===== src/rtl/vga_fb_pkg.sv =====
// Shared types and default sizes for the VGA framebuffer arbiter.
// The owner enum names who drives the RAM in a given cycle. mem_req_t bundles
// one registered RAM command: enable, write enable, address and write data.
package vga_fb_pkg;

  localparam int unsigned DataWDef       = 24;
  localparam int unsigned BufWordsDef    = 76800;
  localparam int unsigned PixAwDef       = 17;
  localparam int unsigned MemAwDef       = 18;
  localparam int unsigned StarveLimitDef = 800;
  localparam int unsigned WaitW          = 16;

  typedef enum logic [1:0] {
    OwnIdle,
    OwnDisp,
    OwnHost
  } owner_e;

  typedef struct packed {
    logic                en;
    logic                we;
    logic [MemAwDef-1:0] addr;
    logic [DataWDef-1:0] wdata;
  } mem_req_t;

endpackage


===== src/rtl/vga_swap_ctrl.sv =====
// Front/back buffer swap control.
// Ports:
//   clock, reset      - clock and synchronous active-high reset
//   swap_req_i        - one-cycle swap request pulse
//   vblank_i          - one-cycle pulse at start of vertical blank
//   swap_pending_o    - a swap is armed and waiting for vblank
//   front_sel_o       - current front buffer (0 = lower half)
//   swap_done_o       - one-cycle pulse, two cycles after the swapping vblank
module vga_swap_ctrl (
  input  logic clock,
  input  logic reset,
  input  logic swap_req_i,
  input  logic vblank_i,
  output logic swap_pending_o,
  output logic front_sel_o,
  output logic swap_done_o
);

  logic pending_d, pending_q;
  logic front_q;
  logic fire;
  logic fire_q;
  logic done_q;

  // A request arriving in the same cycle as vblank swaps immediately.
  assign fire = vblank_i & (pending_q | swap_req_i);

  always_comb begin
    pending_d = pending_q;
    if (fire) begin
      pending_d = 1'b0;
    end else if (swap_req_i) begin
      pending_d = 1'b1;  // no effect if already pending: requests do not queue
    end
  end

  always_ff @(posedge clock) begin
    if (reset) begin
      pending_q <= 1'b0;
      front_q   <= 1'b0;
      fire_q    <= 1'b0;
      done_q    <= 1'b0;
    end else begin
      pending_q <= pending_d;
      front_q   <= front_q ^ fire;
      fire_q    <= fire;
      done_q    <= fire_q;
    end
  end

  assign swap_pending_o = pending_q;
  assign front_sel_o    = front_q;
  assign swap_done_o    = done_q;

endmodule


===== src/rtl/vga_fb_arbiter.sv =====
// Arbitrates one single-port synchronous framebuffer RAM between VGA scan-out
// reads (strict priority) and host pixel writes, double-buffered with swaps
// at vertical blank.
// Ports:
//   clock, reset             - clock, synchronous active-high reset
//   io_disp_*                - display read request/ack, read data/valid (latency 2)
//   io_host_*                - host write handshake, out-of-range error, starvation flag
//   io_swap_req/io_swap_done - buffer swap request and completion pulse
//   io_front_sel, io_vblank  - current front buffer, vertical blank pulse
//   io_mem_*                 - registered RAM command and RAM read data
module vga_fb_arbiter
  import vga_fb_pkg::*;
#(
  parameter int unsigned DATA_W       = DataWDef,
  parameter int unsigned BUF_WORDS    = BufWordsDef,
  parameter int unsigned PIX_AW       = PixAwDef,
  parameter int unsigned MEM_AW       = MemAwDef,
  parameter int unsigned STARVE_LIMIT = StarveLimitDef
) (
  input  logic              clock,
  input  logic              reset,
  input  logic              io_disp_req,
  input  logic [PIX_AW-1:0] io_disp_addr,
  output logic              io_disp_ack,
  output logic [DATA_W-1:0] io_disp_rdata,
  output logic              io_disp_rvalid,
  input  logic              io_host_valid,
  input  logic [PIX_AW-1:0] io_host_addr,
  input  logic [DATA_W-1:0] io_host_wdata,
  output logic              io_host_ready,
  output logic              io_host_err,
  output logic              io_host_starved,
  input  logic              io_swap_req,
  output logic              io_swap_done,
  output logic              io_front_sel,
  input  logic              io_vblank,
  output logic              io_mem_en,
  output logic              io_mem_we,
  output logic [MEM_AW-1:0] io_mem_addr,
  output logic [DATA_W-1:0] io_mem_wdata,
  input  logic [DATA_W-1:0] io_mem_rdata
);

  logic swap_pending;
  logic front_sel;

  vga_swap_ctrl u_swap_ctrl (
    .clock          (clock),
    .reset          (reset),
    .swap_req_i     (io_swap_req),
    .vblank_i       (io_vblank),
    .swap_pending_o (swap_pending),
    .front_sel_o    (front_sel),
    .swap_done_o    (io_swap_done)
  );

  // Grant decision; nothing is granted while reset is asserted.
  owner_e owner;
  always_comb begin
    owner = OwnIdle;
    if (!reset) begin
      if (io_disp_req) begin
        owner = OwnDisp;
      end else if (io_host_valid && !swap_pending) begin
        owner = OwnHost;
      end
    end
  end

  assign io_disp_ack   = io_disp_req & ~reset;
  assign io_host_ready = ~io_disp_req & ~swap_pending & ~reset;

  logic              disp_in_range, host_in_range;
  logic [MEM_AW-1:0] disp_maddr, host_maddr;

  assign disp_in_range = 32'(io_disp_addr) < BUF_WORDS;
  assign host_in_range = 32'(io_host_addr) < BUF_WORDS;
  // Display reads the front half, host writes the back half.
  assign disp_maddr = MEM_AW'(io_disp_addr) + (front_sel ? MEM_AW'(BUF_WORDS) : '0);
  assign host_maddr = MEM_AW'(io_host_addr) + (front_sel ? '0 : MEM_AW'(BUF_WORDS));

  mem_req_t mem_d, mem_q;
  logic     rd_pend_d, rd_pend_q;
  logic     rd_ok_d, rd_ok_q;
  logic     err_d, err_q;

  always_comb begin
    mem_d     = '0;
    rd_pend_d = 1'b0;
    rd_ok_d   = 1'b0;
    err_d     = 1'b0;
    unique case (owner)
      OwnDisp: begin
        mem_d.en   = disp_in_range;
        mem_d.addr = disp_maddr;
        rd_pend_d  = 1'b1;
        rd_ok_d    = disp_in_range;
      end
      OwnHost: begin
        mem_d.en    = host_in_range;
        mem_d.we    = host_in_range;
        mem_d.addr  = host_maddr;
        mem_d.wdata = io_host_wdata;
        err_d       = ~host_in_range;
      end
      OwnIdle: ;
    endcase
  end

  // Second read stage: rvalid always follows an ack by two cycles; data is
  // forced to zero for out-of-range reads that never touched the RAM.
  logic rvalid_q;
  logic rd_ok2_q;

  logic [WaitW-1:0] wait_d, wait_q;
  logic             starved_q;

  always_comb begin
    wait_d = '0;
    if (io_host_valid && !io_host_ready) begin
      wait_d = (wait_q == {WaitW{1'b1}}) ? wait_q : wait_q + 1'b1;
    end
  end

  always_ff @(posedge clock) begin
    if (reset) begin
      mem_q     <= '0;
      rd_pend_q <= 1'b0;
      rd_ok_q   <= 1'b0;
      err_q     <= 1'b0;
      rvalid_q  <= 1'b0;
      rd_ok2_q  <= 1'b0;
      wait_q    <= '0;
      starved_q <= 1'b0;
    end else begin
      mem_q     <= mem_d;
      rd_pend_q <= rd_pend_d;
      rd_ok_q   <= rd_ok_d;
      err_q     <= err_d;
      rvalid_q  <= rd_pend_q;
      rd_ok2_q  <= rd_pend_q & rd_ok_q;
      wait_q    <= wait_d;
      starved_q <= 32'(wait_d) >= STARVE_LIMIT;
    end
  end

  assign io_mem_en       = mem_q.en;
  assign io_mem_we       = mem_q.we;
  assign io_mem_addr     = mem_q.addr;
  assign io_mem_wdata    = mem_q.wdata;
  assign io_disp_rvalid  = rvalid_q;
  assign io_disp_rdata   = rd_ok2_q ? io_mem_rdata : '0;
  assign io_host_err     = err_q;
  assign io_host_starved = starved_q;
  assign io_front_sel    = front_sel;

endmodule


===== config.mk =====
export PLATFORM = asap7
export DESIGN_NAME = vga_fb_arbiter
export DESIGN_NICKNAME = d
export VERILOG_FILES = /design/src/rtl/vga_fb_pkg.sv /design/src/rtl/vga_swap_ctrl.sv /design/src/rtl/vga_fb_arbiter.sv
export SDC_FILE = /design/constraint.sdc
export NUM_CORES = 1
export LEC_CHECK = 0
export ABC_CLOCK_PERIOD_IN_PS = 1350
export BUFFER_PORTS_ARGS = -buffer_cell BUFx2_ASAP7_75t_R
export CORE_MARGIN = 1.2
export CORE_UTILIZATION = 52
export CORNER = WC
export DETAILED_ROUTE_END_ITERATION = 7
export GPL_TIMING_DRIVEN = 0
export PLACE_DENSITY = 0.85
export SLEW_MARGIN = 20
export SYNTH_ARGS = -nofsm -noshare
export SYNTH_HDL_FRONTEND = slang
export SYNTH_HIERARCHICAL = 1
export SYNTH_MINIMUM_KEEP_SIZE = 0
export SYNTH_SLANG_ARGS = --single-unit

===== constraint.sdc =====
# times in ps, capacitances in fF
create_clock -name clock -period 1350 [get_ports clock]
set_input_delay 0 -clock clock [delete_from_list [all_inputs] [get_ports clock]]
set_output_delay 0 -clock clock [all_outputs]
set_load 2 [all_outputs]

==> metrics.cfg, run 1 <==
[pwr]
ir_worst_vdd_v = 0.000725
power.leakage_nw = 1050
power_frac_clock_pct = 31.1
switching_share_pct = 27.6
p_sw_w = 0.0000306
p_seq_share_pct = 46.1
p_int_w = 0.0000792
combinationalPowerShare_pct = 22.8
power_density_nw_per_um2 = 1510

[layout]
nets = 787
area_growth_syn_to_layout_pct = 61.4
final_area_um2 = 73.5
diodes = 0
multi_input_area_um2 = 19.5
drive_gt1_share_pct = 68.3
regArea_um2 = 20.4
fillers = 264

[yosys]
ys.warnings.count = 33
syn_nets = 442
ys_types = 31
synthCells = 354
syn_area_um2 = 45.5
yosysSeqAreaShare_pct = 44.8
syn_area_per_cell_um2 = 0.129
ys_ff_latch = 70

[timing]
post-route-min-period_ps = 493
max_freq_mhz = 2030
fin_skew_ps = 12.1
maxSlewHeadroom_pct = 68.1
worstMarginPinSlew_ps = 102
finalCritPeriodShare_pct = 36.5
rsz0062_at_grt = false
maxSlewViolCount = 0
fin_setup_tns_ps = 0
finalHoldViolCount = 0
setup_viol = 0

[die]
num_rows = 34
die_w_um = 11.8
design.core.area_um2 = 85.3
dieArea_um2 = 138
die_y_um = 11.8
initial_utilization_pct = 53.4
io_pins = 163

[placed_design]
portBuffers = 161
gp_congestion = 0.547
place_area_um2 = 59.3
dp_hpwl_um = 838

[global_route]
grtUsagem4_pct = 4.10
grt_overflow = 0
grt_max_degree = 13
grt.busiest_layer = M3
grt_use_total_pct = 12.3
grt_pass1_wl_mm = 2.17
grt_pass1_vias = 4444
m3_usage_pct = 27.4
grt_util_m2_pct = 23.4

[cts]
cts_resized = 0
cts_buffers = 9
cts_buffer_depth = 2
clock_sinks = 70
htree_levels = 3
tritoncts = built
clk_latency_ps = 105
clkTransAtPathRegs_ps = 75
cts_root_buf = BUFx2

[worst_setup_path]
worst-path-max-fanout = 10
cp.arrival_ps = 582
endpoint_kind = flip-flop
required_ps = 1439
worstSetupStartpointType = flip-flop
setup.worst_path.class = reg -> reg

[routing]
wl_per_cell_um = 2.41
via_per_inst = 6.54
firstDrtPassIters = 4
vias = 5041
finalWirelength_mm = 1.86
drcViolationCount = 0
ant_nets = 0
drt_iter0_drc = 121

[job]
cap_violations = 0

[run_status]
status = finished, final reports clean

[hold_path]
hold_path_class = in -> reg

-- repair_timing --
| action | CTS | global route |
|---|---|---|
| endpoints found under the hold margin | 55 | 41 |
| hold buffers | 121 | 52 |
| setup buffers | 0 | 0 |
-- per-layer routing --
metal,routed length (µm),up-vias
M1,-,1813
M2,528,2520
M3,945,588
M4,259,116
M5,123,2
M6,0,2
M7,0,-
-- layout by cell type (no fill, tap or decap), types with 2 or more instances in the layout --
master and count:
OR2x2 9, AO32x1 18, NOR2x1 5, OR4x2 2, AND2x2 32, OA211x2 2
XOR2x2 13, DFFHQNx1 70, OR3x1 8, OR4x1 2, OAI21x1 4, XNOR2x2 9
INVx1 63, AO21x1 7, BUFx2 378, NAND2x1 6, AND3x1 31, INVx3 3
OA21x2 23, OR5x1 3
-- cells in the mapped netlist --
cell type / count / area (µm²)
XNOR2x1: 1 / 0.175
OR4x2: 2 / 0.233
AOI211x1: 1 / 0.175
AOI221x1: 1 / 0.204
AO32x1: 18 / 2.10
OR4x1: 2 / 0.204
AO21x1: 7 / 0.612
DFFHQNx1: 70 / 20.4
BUFx2: 35 / 2.55
OR5x1: 3 / 0.350
AND2x4: 1 / 0.146
AND3x1: 31 / 2.71
OAI21x1: 4 / 0.467
BUFx3: 1 / 0.0875
INVx1: 63 / 2.76
AND4x2: 1 / 0.117
AO221x1: 1 / 0.146
OR2x2: 9 / 0.787
OA21x2: 23 / 2.35
NOR2x1: 5 / 0.437
OA31x2: 1 / 0.219
AOI21x1: 1 / 0.117
INVx4: 1 / 0.0875
AND2x2: 32 / 2.80
OR3x1: 8 / 0.700
XOR2x2: 13 / 2.08
NAND2x1: 6 / 0.525
OA211x2: 2 / 0.233
NOR3x1: 1 / 0.160
BUFx6f: 1 / 0.146
XNOR2x2: 9 / 1.44
-- sequential cells by signal, summed over array words and instances, names as in the netlist --
signal	flops
wait_q	16
u_swap_ctrl/swap_done_o	1
u_swap_ctrl/front_sel_o	1
io_disp_rvalid	1
rd_ok_q	1
rd_pend_q	1
io_host_err	1
io_mem_en	1
io_mem_we	1
rd_ok2_q	1
u_swap_ctrl/swap_pending_o	1
u_swap_ctrl/fire_q	1
io_host_starved	1
io_mem_wdata	24
io_mem_addr	18
-- logic make-up (layout without fill, tap and decap cells) --
kind of cell    Yosys count  count (layout)  synth area share [%]
flops                    70              70                  44.8
xor+xnor                 23              23                  8.13
buf+inv                 101             450                  12.4
compound gates           59              59                  14.5
simple gates            101             101                  20.1
-- power groups by stage --
stage,Sequential [W],Combinational (W),Clock (W)
final,0.0000511,0.0000253,0.0000344
after global routing,0.0000512,0.0000259,0.0000348
after CTS,0.0000509,0.0000215,0.0000322
after detailed placement,0.0000530,0.0000172,0
after global placement,0.0000529,0.0000169,0
after floorplan,0.0000529,0.0000104,0
-- cell type report --
| type | count | share of cell area [%] |
|---|---|---|
| buffer | 37 | 3.79 |
| sequential | 70 | 27.8 |
| clock inverter | 4 | 0.437 |
| timing repair buffer | 334 | 33.1 |
| inverter | 64 | 3.87 |
| tap | 68 | 2.70 |
| multi-input combinational | 183 | 26.5 |
| clock buffer | 11 | 1.77 |
-- through the flow --
step	total power [W]	utilization [%]	setup WS [ps]	cells	hold slack [ps]
global route	0.000112	86.2	855	771	-1.73
floorplan	0.0000633	-	899	354	-7.24
finish	0.000111	86.2	857	771	1.60
detailed placement	0.0000701	69.5	883	583	30.7
CTS	0.000105	81.7	876	719	-45.3
global placement	0.0000699	69.5	888	583	30.2
-- path summary, 6_finish.rpt --
path                              startpoint               to  slack (ps)  cells past startpoint
setup / recovery  u_swap_ctrl/swap_pending_o   io_mem_addr[5]         857                      9
hold / removal                   io_disp_req  io_mem_addr[17]           2                      4
setup reg to reg  u_swap_ctrl/swap_pending_o   io_mem_addr[5]         857                      9
hold reg to reg                   wait_q[15]       wait_q[15]          91                      1
-- worst max-delay path: stages, from the launching register on --
cell	delay, ps
DFFHQNx1	102
INVx4	20
OR3x1	58
INVx1	60
AND2x2	57
BUFx2	50
AO32x1	52
BUFx2	32
BUFx2	25
BUFx2	24
No activity file was read; power rests on OpenSTA's default activity.
==> run 2, diff against run 1 <==
--- a/config.mk
+++ b/config.mk
@@ -5,14 +5,14 @@
 export SDC_FILE = /design/constraint.sdc
 export NUM_CORES = 1
 export LEC_CHECK = 0
-export ABC_CLOCK_PERIOD_IN_PS = 1350
+export ABC_CLOCK_PERIOD_IN_PS = 500
 export BUFFER_PORTS_ARGS = -buffer_cell BUFx2_ASAP7_75t_R
 export CORE_MARGIN = 1.2
-export CORE_UTILIZATION = 52
+export CORE_UTILIZATION = 48
 export CORNER = WC
 export DETAILED_ROUTE_END_ITERATION = 7
 export GPL_TIMING_DRIVEN = 0
-export PLACE_DENSITY = 0.85
+export PLACE_DENSITY = 0.79
 export SLEW_MARGIN = 20
 export SYNTH_ARGS = -nofsm -noshare
 export SYNTH_HDL_FRONTEND = slang
==> constraint.sdc (replaced) <==
# times in ps, capacitances in fF
create_clock -name clock -period 500 [get_ports clock]
set_input_delay 0 -clock clock [delete_from_list [all_inputs] [get_ports clock]]
set_output_delay 0 -clock clock [all_outputs]
set_load 2 [all_outputs]
==> metrics.cfg, run 2 (same netlist as run 1, synthesis figures left out) <==
[routing]
ant_nets = 0
drcViolationCount = 0
wl_per_cell_um = 2.06
finalWirelength_mm = 1.61
firstDrtPassIters = 4
drt_iter0_drc = 49
via_per_inst = 6.25
vias = 4878

[timing]
worstMarginPinSlew_ps = 92.5
setup_viol = 0
rsz0062_at_grt = false
finalCritPeriodShare_pct = 96.8
finalHoldViolCount = 0
fin_setup_tns_ps = 0
post-route-min-period_ps = 484
maxSlewViolCount = 0
fin_skew_ps = 9.78
maxSlewHeadroom_pct = 71.1
hold_ws_ps = 5.44
max_freq_mhz = 2070

[pwr]
power_density_nw_per_um2 = 3990
power.leakage_nw = 1060
ir_worst_vdd_v = 0.00154

[worst_setup_path]
critPathTopFamily = buffers and inverters
endpoint_kind = flip-flop
worstSetupStartpointType = flip-flop
crit_buf_inv = 6
rrSetupSlack_ps = 16
cpMostUsedCell = BUFx2
required_ps = 579
cpPeakStageDelay_ps = 101
worstPathCellList = INVx4 > OR3x1 > INVx1 > AND2x2 > BUFx2 > AO32x1 > BUFx2 > BUFx2 > BUFx2
crit_slowest_cell = DFFHQNx1
worst-path-max-fanout = 10
setup.worst_path.class = reg -> reg
cp.arrival_ps = 563

[placed_design]
dp_hpwl_um = 848
gp_congestion = 0.534
portBuffers = 161

[layout]
drive_gt1_share_pct = 68.6
final_util_pct = 81.1
layout_commonest_cell = BUFx2
final_cell_mix = 385 x BUFx2, 70 x DFFHQNx1, 63 x INVx1
area_growth_syn_to_layout_pct = 62.8
largest_register_ffs = 24
diodes = 0
nets = 794

[die]
die_y_um = 12.1
die_w_um = 12.1
design.core.area_um2 = 91.3
num_rows = 35
io_pins = 163
dieArea_um2 = 147
initial_utilization_pct = 49.8

[global_route]
grt_overflow = 0
grt_pass1_vias = 4203
grt_max_degree = 14
grt_use_total_pct = 10.3
grt_pass1_wl_mm = 1.97

[cts]
clkTransAtPathRegs_ps = 59
cts_root_buf = BUFx2
clock_sinks = 70
cts_buffers = 9
clk_latency_ps = 100
cts_resized = 0
tritoncts = built
htree_levels = 3
cts_buffer_depth = 2

[run_status]
status = finished, final reports clean

[hold_path]
hold_path_class = in -> reg

[job]
cap_violations = 0

==> run 2: cell count changes in the layout (fill, tap and decap cells not counted), sizes merged <==
cell	change
BUF	+7
INV	+1
==> run 2: per-stage QoR <==
step / worst slack [ps] / total power, W / std cells / cell area [µm²]
floorplan: 49.1 / 0.000170 / 354 / 45.5
global placement: 37.2 / 0.000187 / 585 / 59.3
detailed placement: 37.5 / 0.000188 / 585 / 59.3
CTS: 25.7 / 0.000283 / 724 / 70.0
global route: 0.506 / 0.000301 / 781 / 74.1
finish: 16.0 / 0.000295 / 781 / 74.1
==> run 2: area by class of cell <==
class | instances | area (µm²)
Timing Repair Buffer | 341 | 24.9
Sequential cell | 70 | 20.4
Multi-Input combinational cell | 183 | 19.5
Fill cell | 313 | 17.2
Inverter | 64 | 2.84
Buffer | 37 | 2.78
Tap cell | 70 | 2.04
Clock buffer | 11 | 1.21
Clock inverter | 5 | 0.467
==> run 2: path summary, 6_finish.rpt <==
kind / cells past startpoint / startpoint / to
max reg2reg: 9 / u_swap_ctrl/swap_pending_o / io_mem_addr[9]
max: 9 / u_swap_ctrl/swap_pending_o / io_mem_addr[9]
min: 5 / io_vblank / u_swap_ctrl/swap_pending_o
min reg2reg: 1 / rd_pend_q / io_disp_rvalid
==> run 2: repair_timing <==
item / CTS / global route
hold endpoints to repair: 56 / 45
hold buffers: 123 / 57
setup buffers: 0 / 0
==> run 2: power breakdown <==
group / internal [W] / switching (W)
Combinational: 0.0000393 / 0.0000259
Clock: 0.0000377 / 0.0000539
Sequential: 0.000135 / 0.00000202
Total: 0.000212 / 0.0000819
==> run 2: per-layer routing <==
layer  up-vias  wire length [µm]  global-route usage [%]
M4         105               181                    3.72
M3         441               788                    20.7
M7           -                 2                       0
M6           2                 1                       0
M5           2               112                    4.77
M1        1829                 -                       -
M2        2499               524                    21.0
==> run 2: worst min-delay path, delay by kind of cell <==
| kind | cells | cell delay (ps) |
|---|---|---|
| compound gates | 1 | 50 |
| buf+inv | 4 | 84 |
